===== config.mk =====
export PLATFORM = asap7
export DESIGN_NAME = uart_rx_flat
export DESIGN_NICKNAME = d
export VERILOG_FILES = /design/src/rtl/uart_rx_if.sv /design/src/rtl/uart_rx.sv /design/src/flat_wrapper.sv
export SDC_FILE = /design/constraint.sdc
export NUM_CORES = 1
export LEC_CHECK = 0
export BUFFER_PORTS_ARGS = -buffer_cell BUFx4_ASAP7_75t_R
export CORE_MARGIN = 1
export CORE_UTILIZATION = 45
export CORNER = TC
export DETAILED_ROUTE_END_ITERATION = 10
export HOLD_SLACK_MARGIN = 2.0
export PLACE_DENSITY = 0.7
export SYNTH_ARGS = -nofsm -noshare
export SYNTH_HDL_FRONTEND = slang
export SYNTH_SLANG_ARGS = --single-unit

===== constraint.sdc =====
# times in ps, capacitances in fF
create_clock -name clk -period 290 [get_ports clk]
set_clock_uncertainty 15 [all_clocks]
set_input_delay 43.5 -clock clk [delete_from_list [all_inputs] [get_ports clk]]
set_output_delay 43.5 -clock clk [all_outputs]
set_load 2 [all_outputs]

===== src/rtl/uart_rx_if.sv =====
// Receiver-side signal bundle for the UART subsystem: the 16x baud strobe and
// serial line going in, the frame-complete pulse, data byte and framing error
// coming out.
interface uart_rx_if;
   logic       tick;
   logic       rx;
   logic       rx_done_tick;
   logic [7:0] dout;
   logic       frame_err;

   // Receiver side: consumes tick/rx, produces the frame report.
   modport slave (
      input  tick,
      input  rx,
      output rx_done_tick,
      output dout,
      output frame_err
   );

   // Driver side: produces tick/rx, consumes the frame report.
   modport master (
      output tick,
      output rx,
      input  rx_done_tick,
      input  dout,
      input  frame_err
   );
endinterface


===== src/rtl/uart_rx.sv =====
// UART receiver with 16x oversampling. The asynchronous line is brought into
// the clk domain through two flops; the start bit is confirmed at mid-bit,
// data bits are shifted in LSB first at their centres, and the stop bit is
// sampled after SB_TICK_MAX+1 ticks. Each frame ends with a one-cycle
// rx_done_tick alongside the right-aligned byte and a framing-error flag.
module uart_rx #(
   parameter int unsigned DBIT_MAX    = 7,   // data bits minus 1, 4..7
   parameter int unsigned SB_TICK_MAX = 15   // stop-bit ticks minus 1, 15..31
) (
   input logic  clk,
   input logic  reset_n,
   uart_rx_if.slave bus
);

   typedef enum logic [1:0] {
      IDLE  = 2'd0,
      START = 2'd1,
      DATA  = 2'd2,
      STOP  = 2'd3
   } state_t;

   localparam logic [4:0] MID_START = 5'd7;
   localparam logic [4:0] BIT_END   = 5'd15;
   localparam logic [4:0] STOP_END  = 5'(SB_TICK_MAX);
   localparam logic [2:0] LAST_BIT  = 3'(DBIT_MAX);

   // Bits enter at the MSB, so a short word ends up in the top of the
   // register; shift it down so the byte is right-aligned with zero fill.
   function automatic logic [7:0] align_dout(input logic [7:0] sr);
      return sr >> (7 - DBIT_MAX);
   endfunction

   logic       rx_meta;
   logic       rx_s;
   state_t     state;
   logic [4:0] s_cnt;
   logic [2:0] n_cnt;
   logic [7:0] b_reg;
   logic       done_q;
   logic [7:0] dout_q;
   logic       ferr_q;

   // Two-flop synchroniser, reset to the idle-high line level so a reset
   // release never looks like a start edge.
   always_ff @(posedge clk or negedge reset_n) begin
      if (!reset_n) begin
         rx_meta <= 1'b1;
         rx_s    <= 1'b1;
      end else begin
         rx_meta <= bus.rx;
         rx_s    <= rx_meta;
      end
   end

   // Frame FSM with counters, shift register and registered frame report.
   always_ff @(posedge clk or negedge reset_n) begin
      if (!reset_n) begin
         state  <= IDLE;
         s_cnt  <= 5'd0;
         n_cnt  <= 3'd0;
         b_reg  <= 8'd0;
         done_q <= 1'b0;
         dout_q <= 8'd0;
         ferr_q <= 1'b0;
      end else begin
         done_q <= 1'b0;
         unique case (state)
            // Start detection is clk-accurate; no tick is needed here.
            IDLE: begin
               if (!rx_s) begin
                  state <= START;
                  s_cnt <= 5'd0;
               end
            end
            // Confirm the start bit at its centre; a high line there is a glitch.
            START: begin
               if (bus.tick) begin
                  if (s_cnt == MID_START) begin
                     if (!rx_s) begin
                        state <= DATA;
                        s_cnt <= 5'd0;
                        n_cnt <= 3'd0;
                     end else begin
                        state <= IDLE;
                     end
                  end else begin
                     s_cnt <= s_cnt + 5'd1;
                  end
               end
            end
            // Sample each data bit one full bit time after the previous centre.
            DATA: begin
               if (bus.tick) begin
                  if (s_cnt == BIT_END) begin
                     s_cnt <= 5'd0;
                     b_reg <= {rx_s, b_reg[7:1]};
                     if (n_cnt == LAST_BIT) begin
                        state <= STOP;
                     end else begin
                        n_cnt <= n_cnt + 3'd1;
                     end
                  end else begin
                     s_cnt <= s_cnt + 5'd1;
                  end
               end
            end
            // Sample the stop bit and report the frame even when it is low,
            // returning to idle so an immediately following start is caught.
            STOP: begin
               if (bus.tick) begin
                  if (s_cnt == STOP_END) begin
                     state  <= IDLE;
                     done_q <= 1'b1;
                     dout_q <= align_dout(b_reg);
                     ferr_q <= ~rx_s;
                  end else begin
                     s_cnt <= s_cnt + 5'd1;
                  end
               end
            end
            default: state <= IDLE;
         endcase
      end
   end

   assign bus.rx_done_tick = done_q;
   assign bus.dout         = dout_q;
   assign bus.frame_err    = ferr_q;

endmodule


===== src/flat_wrapper.sv =====
// flat-port wrapper written by rule: the top's interface ports become plain ports
module uart_rx_flat 
#(
   parameter int unsigned DBIT_MAX    = 7,                             
   parameter int unsigned SB_TICK_MAX = 15                                    
)
  (clk, reset_n, bus_tick, bus_rx, bus_rx_done_tick, bus_dout, bus_frame_err);
  uart_rx_if bus_i ();
  input logic clk;
  input logic reset_n;
  input wire logic [$bits(bus_i.tick)-1:0] bus_tick;
  input wire logic [$bits(bus_i.rx)-1:0] bus_rx;
  output wire logic [$bits(bus_i.rx_done_tick)-1:0] bus_rx_done_tick;
  output wire logic [$bits(bus_i.dout)-1:0] bus_dout;
  output wire logic [$bits(bus_i.frame_err)-1:0] bus_frame_err;
  assign bus_i.tick = bus_tick;
  assign bus_i.rx = bus_rx;
  assign bus_rx_done_tick = bus_i.rx_done_tick;
  assign bus_dout = bus_i.dout;
  assign bus_frame_err = bus_i.frame_err;
  uart_rx #(.DBIT_MAX(DBIT_MAX), .SB_TICK_MAX(SB_TICK_MAX)) u_core (.clk(clk), .reset_n(reset_n), .bus(bus_i));
endmodule

==> results of run 1 <==
-- metrics by stage --
stage | total power, mW | std cells | TNS [ps] | instance area, um^2
after floorplan | 0.2760 | 188 | -21.51 | 24.26
after global placement | 0.3004 | 254 | 0 | 27.24
after detailed placement | 0.3038 | 254 | 0 | 27.24
after CTS | 0.3941 | 267 | 0 | 28.45
after global routing | 0.4080 | 267 | 0 | 28.45
final | 0.3933 | 267 | 0 | 28.45
-- kinds of logic (layout without fill, tap and decap cells) --
logic type | Yosys count | count (layout) | synth area share
flip-flops | 30 | 30 | 0.4959
AO/OA/AOI/OAI | 45 | 45 | 0.2136
other | 1 | 30 | 0.001907
buffers and inverters | 31 | 58 | 0.07692
AND/OR/NAND/NOR | 52 | 52 | 0.2117
-- area by class of cell --
class                   instances  share of cell area
repair buffers                 28             0.09431
clock inverters                 1            0.002563
flip-flops and latches         30              0.3998
inverters                      22             0.03383
well taps                      52             0.05331
tie cells                      30             0.04613
multi-input cells              97              0.3429
clock buffers                   7             0.02717
-- worst max-delay path by stage --
stage / startpoint / endpoint
after floorplan: u_core.s_cnt[1]$_DFFE_PN0P_ / u_core.n_cnt[2]$_DFFE_PN0P_
after global placement: u_core.s_cnt[0]$_DFFE_PN0P_ / u_core.n_cnt[2]$_DFFE_PN0P_
after detailed placement: u_core.s_cnt[0]$_DFFE_PN0P_ / u_core.n_cnt[2]$_DFFE_PN0P_
after CTS: u_core.s_cnt[0]$_DFFE_PN0P_ / u_core.n_cnt[2]$_DFFE_PN0P_
after global routing: u_core.s_cnt[0]$_DFFE_PN0P_ / u_core.bus.dout[5]$_DFFE_PN0P_
final: u_core.s_cnt[0]$_DFFE_PN0P_ / u_core.n_cnt[2]$_DFFE_PN0P_
-- power by group through the flow --
stage | logic [mW] | registers [mW] | clock network (mW)
3_5_place_dp | 0.156 | 0.148 | 0
2_1_floorplan | 0.131 | 0.145 | 0
5_1_grt | 0.166 | 0.147 | 0.0950
6_report | 0.158 | 0.145 | 0.0905
4_1_cts | 0.157 | 0.145 | 0.0918
3_3_place_gp | 0.153 | 0.148 | 0
-- routing by layer --
metal  vias up  wire length (um)  track usage
M7           -                 0            0
M6           0                 0            0
M5           0                 7      0.01502
M4          10                20      0.01676
M3          65               204       0.1284
M2         861               142       0.1227
M1         612                 -            -
-- cell usage after synthesis --
cell / number / area share
BUFx6f: 1 / 0.0064
AOI22x1: 1 / 0.0064
AND3x1: 4 / 0.015
AND5x1: 1 / 0.0051
AO32x1: 1 / 0.0051
OR3x1: 3 / 0.011
AO22x1: 1 / 0.0057
OR5x1: 1 / 0.0051
AND2x2: 13 / 0.050
NOR2x1: 3 / 0.011
OR4x1: 2 / 0.0089
AOI21x1: 11 / 0.056
OA21x2: 11 / 0.049
BUFx3: 3 / 0.011
AND4x1: 6 / 0.027
BUFx2: 4 / 0.013
OA211x2: 4 / 0.020
INVx1: 22 / 0.042
AO21x1: 9 / 0.034
NAND2x1: 14 / 0.053
OAI22x1: 1 / 0.0064
DFFASRHQNx1: 30 / 0.50
OR4x2: 2 / 0.010
BUFx4: 1 / 0.0045
NOR3x1: 1 / 0.0070
OAI21x1: 6 / 0.031
OR2x2: 2 / 0.0076
TIEHIx1: 1 / 0.0019
-- placed cells by master (no fill, tap or decap), types with 2 or more instances in the layout --
cell type,instances
DFFASRHQNx1,30
BUFx4,13
NOR2x1,3
AND4x1,6
OR4x2,2
BUFx6f,2
AND3x1,4
OA21x2,11
OA211x2,4
INVx1,22
BUFx10,2
OR4x1,2
AO21x1,9
TIEHIx1,30
BUFx3,8
NAND2x1,14
OR3x1,3
OR2x2,2
BUFx2,10
OAI21x1,6
AND2x2,13
AOI21x1,11
-- worst reg2reg max path, delay by kind of cell, from the launching register on --
kind / cells / stage delay [ps]
DFF: 1 / 65
AOI/OAI and AO/OA: 1 / 10
and+or+nand+nor: 4 / 174
==> results.yml, run 1 <==
run_status:
  status: "complete, no violations"
timing:
  hold_ws_ps: 16.78
  hold_violations: 0
  relSlewSlack: 0.7274
  fin_crit_sh: 0.9646
  maxSlewViolCount: 0
  max_freq_mhz: 3575
  fin_ws_ps: 10.26
  rsz0062_at_grt: "no"
  period_minus_slack_ps: 279.7
  tightest_slew_ps: 87.24
  finalSetupViolCount: 0
clock_tree:
  cts-resized-gates: 0
  clk_latency_ps: 50
  clockBufferDepth: 2
  ctsHoldBuffers: 5
  cts_sinks: 30
  clockRootBuffer: "BUFx2"
  cts_buffers: 5
  clk_pin_slew_ps: 30
  cts_max_level: 2
  cts_tree: "done"
  cts_setup_buffers: 0
grt:
  grt_pass1_vias: 1537
  grt_max_degree: 30
  grt_usage: 0.05868
  overflow: 0
  grt_pass1_wl_um: 645
place:
  gp_congestion: 0.5244
  io_buffer_count: 13
  pre_cts_ws_ps: 8.935
  hpwlAfterDp_um: 273.2
worst_setup_path:
  critPathLaunchType: "flip-flop"
  critPathSlowestCell: "DFFASRHQNx1"
  critPathBufInv: 0
  reg2reg_slack_ps: 10
  crit_type: "reg2reg"
  endpoint_kind: "flip-flop"
  worst-path-stages: 5
  cp_top_family: "simple AND/OR/NAND/NOR gates"
  critPathRequiredTime_ps: 309
  r2r_cells: 5
  worstPathArrival_ps: 299
  crit_path_max_incr_delay_ps: 65
  rr_endpoint: "u_core.n_cnt[2]$_DFFE_PN0P_"
  regToRegStartpoint: "u_core.s_cnt[0]$_DFFE_PN0P_"
  critPathMaxFanout: 3
  crit_path_cell_trace: "OR2x2, OR4x2, OR5x1, OR4x1, OAI21x1"
die:
  ios: 14
  core_um2: 49.66
  die_x_um: 9.138
  initial_core_util: 0.4618
  num_rows: 26
  die_h_um: 9.138
  die_area_um2: 83.50
power_and_ir_drop:
  leakage_nw: 22.31
  p_per_area_nw_per_um2: 13830
  p_int_uw: 246.0
  switchingPower_uw: 147.3
  p_comb_frac: 0.402
  swShare: 0.3744
  pwr-share-seq: 0.368
  clock_power_share: 0.230
  ir_worst_vdd_v: 0.002783
logic_synthesis:
  synth_cell_types: 28
  avgSynthCellArea_um2: 0.1442
  syn_inst: 159
  synth_seq_cells: 30
  syn_area_um2: 22.93
  yosysWarnings: 1
  ys_seq_area_frac: 0.4959
min_path:
  min_to: "u_core.rx_meta$_DFF_PN1_"
  hold_start: "bus_rx"
  hold_depth: 3
  hold_class: "in2reg"
detailed_routing:
  totalWireLength_um: 374
  vias: 1548
  dr.pass1.iters: 4
  viasPerCell: 5.798
  drt_iter0_markers: 25
  drc: 0
  antenna_left: 0
  wl_per_cell_um: 1.401
run:
  drv_cap: 0
layout:
  drive_gt1_frac: 0.3163
  nNetsFinal: 218
  final_util: 0.5728
  n_fill_cell: 282
  seq_area_um2: 11.37
  areaGrowthSynthToFinish_pct: 24.03
  multiInputGateArea_um2: 9.754
  antenna_cells: 0
(Power assumes the default switching activity.)
==> run 2: changes to the inputs <==
--- a/config.mk
+++ b/config.mk
@@ -11,7 +11,9 @@
 export CORNER = TC
 export DETAILED_ROUTE_END_ITERATION = 10
 export HOLD_SLACK_MARGIN = 2.0
+export MAX_ROUTING_LAYER = M5
 export PLACE_DENSITY = 0.7
+export SKIP_LAST_GASP = 1
 export SYNTH_ARGS = -nofsm -noshare
 export SYNTH_HDL_FRONTEND = slang
 export SYNTH_SLANG_ARGS = --single-unit
==> constraint.sdc (replaced) <==
# times in ps, capacitances in fF
create_clock -name clk -period 290 [get_ports clk]
set_clock_uncertainty 15 [all_clocks]
set_input_delay 43.5 -clock clk [delete_from_list [all_inputs] [get_ports clk]]
set_output_delay 43.5 -clock clk [all_outputs]
set_load 10 [all_outputs]
==> run 2 against run 1 <==
Net effect:
- register-to-register slack worse by 4 ps
- die area is the same
- maximum frequency shrank 1.5%
- power is 2.0% higher
- clock power about the same
- flip-flop and latch count is the same
- largest cell class unchanged
==> results.yml, run 2 (synthesized netlist as in run 1, its figures left out) <==
worst_setup_path:
  critPathRequiredTime_ps: 308
  critPathMaxFanout: 18
  critPathLaunchType: "flip-flop"
  crit_type: "reg2reg"
  endpoint_kind: "flip-flop"
  worstPathArrival_ps: 302
  r2r_cells: 6
run_status:
  status: "complete, no violations"
min_path:
  hold_class: "in2async"
detailed_routing:
  wl_per_cell_um: 1.431
  dr.pass1.iters: 3
  totalWireLength_um: 382
  viasPerCell: 5.948
  antenna_left: 0
  vias: 1588
  drt_iter0_markers: 37
  drc: 0
die:
  die_area_um2: 83.50
  die_x_um: 9.138
  initial_core_util: 0.4618
  core_um2: 49.66
  ios: 14
  die_h_um: 9.138
  num_rows: 26
place:
  io_buffer_count: 13
  hpwlAfterDp_um: 273.7
  gp_congestion: 0.5261
  pre_cts_ws_ps: 8.152
  place_area_um2: 27.24
grt:
  grt_usage: 0.07796
  grt_pass1_vias: 1482
  grt_max_degree: 19
  overflow: 0
  grt_pass1_wl_um: 650
timing:
  fin_ws_ps: 5.916
  tightest_slew_ps: 85.61
  period_minus_slack_ps: 284.1
  relSlewSlack: 0.7325
  rsz0062_at_grt: "yes"
  fin_crit_sh: 0.9796
  max_freq_mhz: 3520
  tns_ps: 0
  maxSlewViolCount: 0
  hold_violations: 0
  finalSetupViolCount: 0
power_and_ir_drop:
  p_per_area_nw_per_um2: 14100
  power_uw: 401.0
  leakage_nw: 22.31
  ir_worst_vdd_v: 0.003323
layout:
  areaGrowthSynthToFinish_pct: 24.03
  final_design_area_no_fill_um2: 28.45
  layout_common_cells: "DFFASRHQNx1, TIEHIx1, INVx1"
  drive_gt1_frac: 0.3163
  nNetsFinal: 218
  antenna_cells: 0
clock_tree:
  clockRootBuffer: "BUFx2"
  cts_tree: "done"
  clk_latency_ps: 51
  clockBufferDepth: 2
  cts_max_level: 2
  cts_setup_buffers: 0
  clk_pin_slew_ps: 30
  cts_buffers: 5
  cts_sinks: 30
run:
  drv_cap: 0
## run 2: power breakdown
group	internal [mW]	switching, mW	leakage (nW)
Sequential	0.124	0.0214	5.08
Combinational	0.0748	0.0905	16.2
Clock	0.0476	0.0430	1.03
## run 2: area by class of cell
class	instances	area, um^2
clock inverter	1	0.07290
multi-input combinational	97	9.754
sequential	30	11.37
tie	30	1.312
fill	269	21.21
inverter	22	0.9623
tap	52	1.516
timing repair buffer	28	2.683
clock buffer	7	0.7727
## run 2: worst paths after layout
check	startpoint	endpoint	slack, ps
worst max-delay path	u_core.s_cnt[0]$_DFFE_PN0P_	u_core.bus.dout[0]$_DFFE_PN0P_	6
min in group clk	bus_rx	u_core.rx_meta$_DFF_PN1_	17
max in group asynchronous	reset_n	u_core.b_reg[2]$_DFFE_PN0P_	178
worst min-delay path	reset_n	u_core.bus.rx_done_tick$_DFF_PN0_	8
worst max register to register	u_core.s_cnt[0]$_DFFE_PN0P_	u_core.bus.dout[0]$_DFFE_PN0P_	6
worst min register to register	u_core.rx_meta$_DFF_PN1_	u_core.rx_s$_DFF_PN1_	31
## run 2: critical path, cell delays in order, from the launching register on
cell and delay (ps):
DFFASRHQNx1 65, BUFx3 26, NOR2x1 20, AND4x1 44, AND4x1 37, BUFx6f 27
OA21x2 27
## run 2: metal layers
metal  global-route usage  up-vias  wire [um]
M1                      -      612          -
M2                 0.1342      894        151
M3                 0.1203       72        199
M4                0.01868       10         24
M5                0.01852        0          7
M6                      -        0          0
M7                      -        -          0
## run 2: per-stage QoR
stage	hold WS [ps]	utilization	std cells
2_1_floorplan	1.832	-	188
3_3_place_gp	32.56	0.5484	254
3_5_place_dp	32.04	0.5484	254
4_1_cts	6.764	0.5728	267
5_1_grt	4.285	0.5728	267
6_report	8.338	0.5728	267
## run 2: timing repair
item                       in CTS  in global routing
setup endpoints to repair       0                  1
hold buffers                    5                  0
resized for setup               0                  0
hold endpoints to repair       31                  0
==> run 3: changes to the inputs <==
--- a/config.mk
+++ b/config.mk
@@ -12,7 +12,7 @@
 export DETAILED_ROUTE_END_ITERATION = 10
 export HOLD_SLACK_MARGIN = 2.0
 export MAX_ROUTING_LAYER = M5
-export PLACE_DENSITY = 0.7
+export PLACE_DENSITY = 0.68
 export SKIP_LAST_GASP = 1
 export SYNTH_ARGS = -nofsm -noshare
 export SYNTH_HDL_FRONTEND = slang
==> constraint.sdc (replaced) <==
# times in ps, capacitances in fF
create_clock -name clk -period 270 [get_ports clk]
set_clock_uncertainty 15 [all_clocks]
set_input_delay 40.5 -clock clk [delete_from_list [all_inputs] [get_ports clk]]
set_output_delay 40.5 -clock clk [all_outputs]
set_load 10 [all_outputs]
==> run 3 against run 2 <==
Net effect:
- the flow now finishes with violations (negative setup slack)
- highest routed layer unchanged
- clock power up 3.2%
- setup slack worse by 20 ps
- utilization up 3.1 points
- via count up 5.4%
- count of clock-buffer cells in the layout unchanged
- wire length up 13%
==> results.yml, run 3 (synthesized netlist as in run 1, its figures left out) <==
run_status:
  status: "finished, violations left"
  violations: "negative setup slack"
detailed_routing:
  viasPerCell: 5.915
  antenna_left: 0
  totalWireLength_um: 431
  wl_per_cell_um: 1.523
  wl_m2_um: 168
  dr.pass1.iters: 2
  m4_length_um: 27
  drc: 0
  drt_iter0_markers: 6
  route.m3.wl_um: 226
  vias: 1674
worst_setup_path:
  rr_endpoint: "u_core.n_cnt[2]$_DFFE_PN0P_"
  endpoint_kind: "flip-flop"
  worst-path-stages: 5
  crit_path_max_incr_delay_ps: 66
  critPathRequiredTime_ps: 286
  critPathMaxFanout: 4
  regToRegStartpoint: "u_core.s_cnt[0]$_DFFE_PN0P_"
  cp_top_family: "simple AND/OR/NAND/NOR gates"
  r2r_cells: 5
  critPathSlowestCell: "DFFASRHQNx1"
  crit_type: "reg2reg"
  critPathLaunchType: "flip-flop"
  critPathCapture: "u_core.n_cnt[2]$_DFFE_PN0P_"
  critPathBufInv: 0
  reg2reg_slack_ps: -14
  crit_path_cell_trace: "OR2x2, OR4x2, OR5x1, OR4x1, OAI21x1"
  worstPathArrival_ps: 299
  cp-startpoint: "u_core.s_cnt[0]$_DFFE_PN0P_"
layout:
  nNetsFinal: 235
  drive_gt1_frac: 0.3810
  areaGrowthSynthToFinish_pct: 30.83
  layout_common_cells: "DFFASRHQNx1, TIEHIx1, BUFx3"
  n_fill_cell: 271
  final_design_area_no_fill_um2: 30.01
  final_util: 0.6042
  antenna_cells: 0
timing:
  fin_crit_sh: 1.052
  relSlewSlack: 0.6730
  finalSetupViolCount: 7
  fin_ws_ps: -13.93
  tightest_slew_ps: 104.6
  hold_violations: 0
  max_freq_mhz: 3522
  hold_ws_ps: 15.05
  rsz0062_at_grt: "yes"
  period_minus_slack_ps: 283.9
  maxSlewViolCount: 0
grt:
  grt_max_degree: 24
  overflow: 0
  grt_usage: 0.08557
  grt_pass1_vias: 1659
  grt_pass1_wl_um: 719
power_and_ir_drop:
  ir_worst_vdd_v: 0.004095
  leakage_nw: 25.20
  power_uw: 464.9
  p_per_area_nw_per_um2: 15490
die:
  core_um2: 49.66
  initial_core_util: 0.4618
  die_h_um: 9.138
  die_x_um: 9.138
  ios: 14
  die_area_um2: 83.50
  num_rows: 26
clock_tree:
  clockBufferDepth: 2
  cts_max_level: 2
  clk_latency_ps: 50
  cts_tree: "done"
  clockRootBuffer: "BUFx2"
  cts_sinks: 30
  clk_pin_slew_ps: 30
  cts_buffers: 5
min_path:
  hold_class: "in2reg"
place:
  pre_cts_ws_ps: -7.856
  io_buffer_count: 13
  gp_congestion: 0.5601
  place_area_um2: 28.14
  hpwlAfterDp_um: 291.6
run:
  drv_cap: 0
[run 3: metal layers]
layer,vias up,track usage,share of wire
M1,645,-,-
M2,941,0.1413,0.39
M3,77,0.1416,0.52
M4,11,0.01772,0.063
M5,0,0.01702,0.019
M6,0,-,0
M7,-,-,0
[run 3: cell type report]
cell class	count	area, um^2	share of cell area
tie cells	30	1.312	0.04373
repair buffers	45	4.214	0.1404
clock buffers	7	0.7727	0.02575
multi-input cells	97	9.856	0.3285
flip-flops and latches	30	11.37	0.3790
inverters	22	0.9623	0.03207
well taps	52	1.516	0.05053
[run 3: power breakdown]
group / switching (mW) / internal, mW / total [mW]
sequential: 0.0176 / 0.133 / 0.151
combinational: 0.114 / 0.107 / 0.221
clock: 0.0437 / 0.0497 / 0.0935
total: 0.175 / 0.290 / 0.465
[run 3: stage by stage]
stage	instances	setup TNS, ps
after floorplan	188	-123.8
after detailed placement	265	-30.47
after global routing	283	-73.07
final	283	-33.81
after CTS	283	-16.96
after global placement	265	-2.841
[run 3: what timing repair did]
item | in CTS | in global routing
endpoints found under the setup margin | 17 | 16
cloned | 2 | 0
pin swaps | 4 | 4
gates resized for setup | 8 | 1
hold buffers | 6 | 0
endpoints found under the hold margin | 31 | 0
setup buffers | 3 | 0
[run 3: how the worst min path moves through the flow]
stage | start | to | slack (ps) | cells after the start
final | bus_rx | u_core.rx_meta$_DFF_PN1_ | 15 | 3
after global routing | bus_rx | u_core.rx_meta$_DFF_PN1_ | 11 | 3
after CTS | bus_rx | u_core.rx_meta$_DFF_PN1_ | 14 | 3
after detailed placement | u_core.rx_meta$_DFF_PN1_ | u_core.rx_s$_DFF_PN1_ | 33 | 1
after global placement | u_core.rx_meta$_DFF_PN1_ | u_core.rx_s$_DFF_PN1_ | 33 | 1
after floorplan | reset_n | u_core.rx_meta$_DFF_PN1_ | -1 | 0
[run 3: worst min-delay path: stages]
cell and delay [ps]:
BUFx2 15, BUFx4 24, BUFx2 18
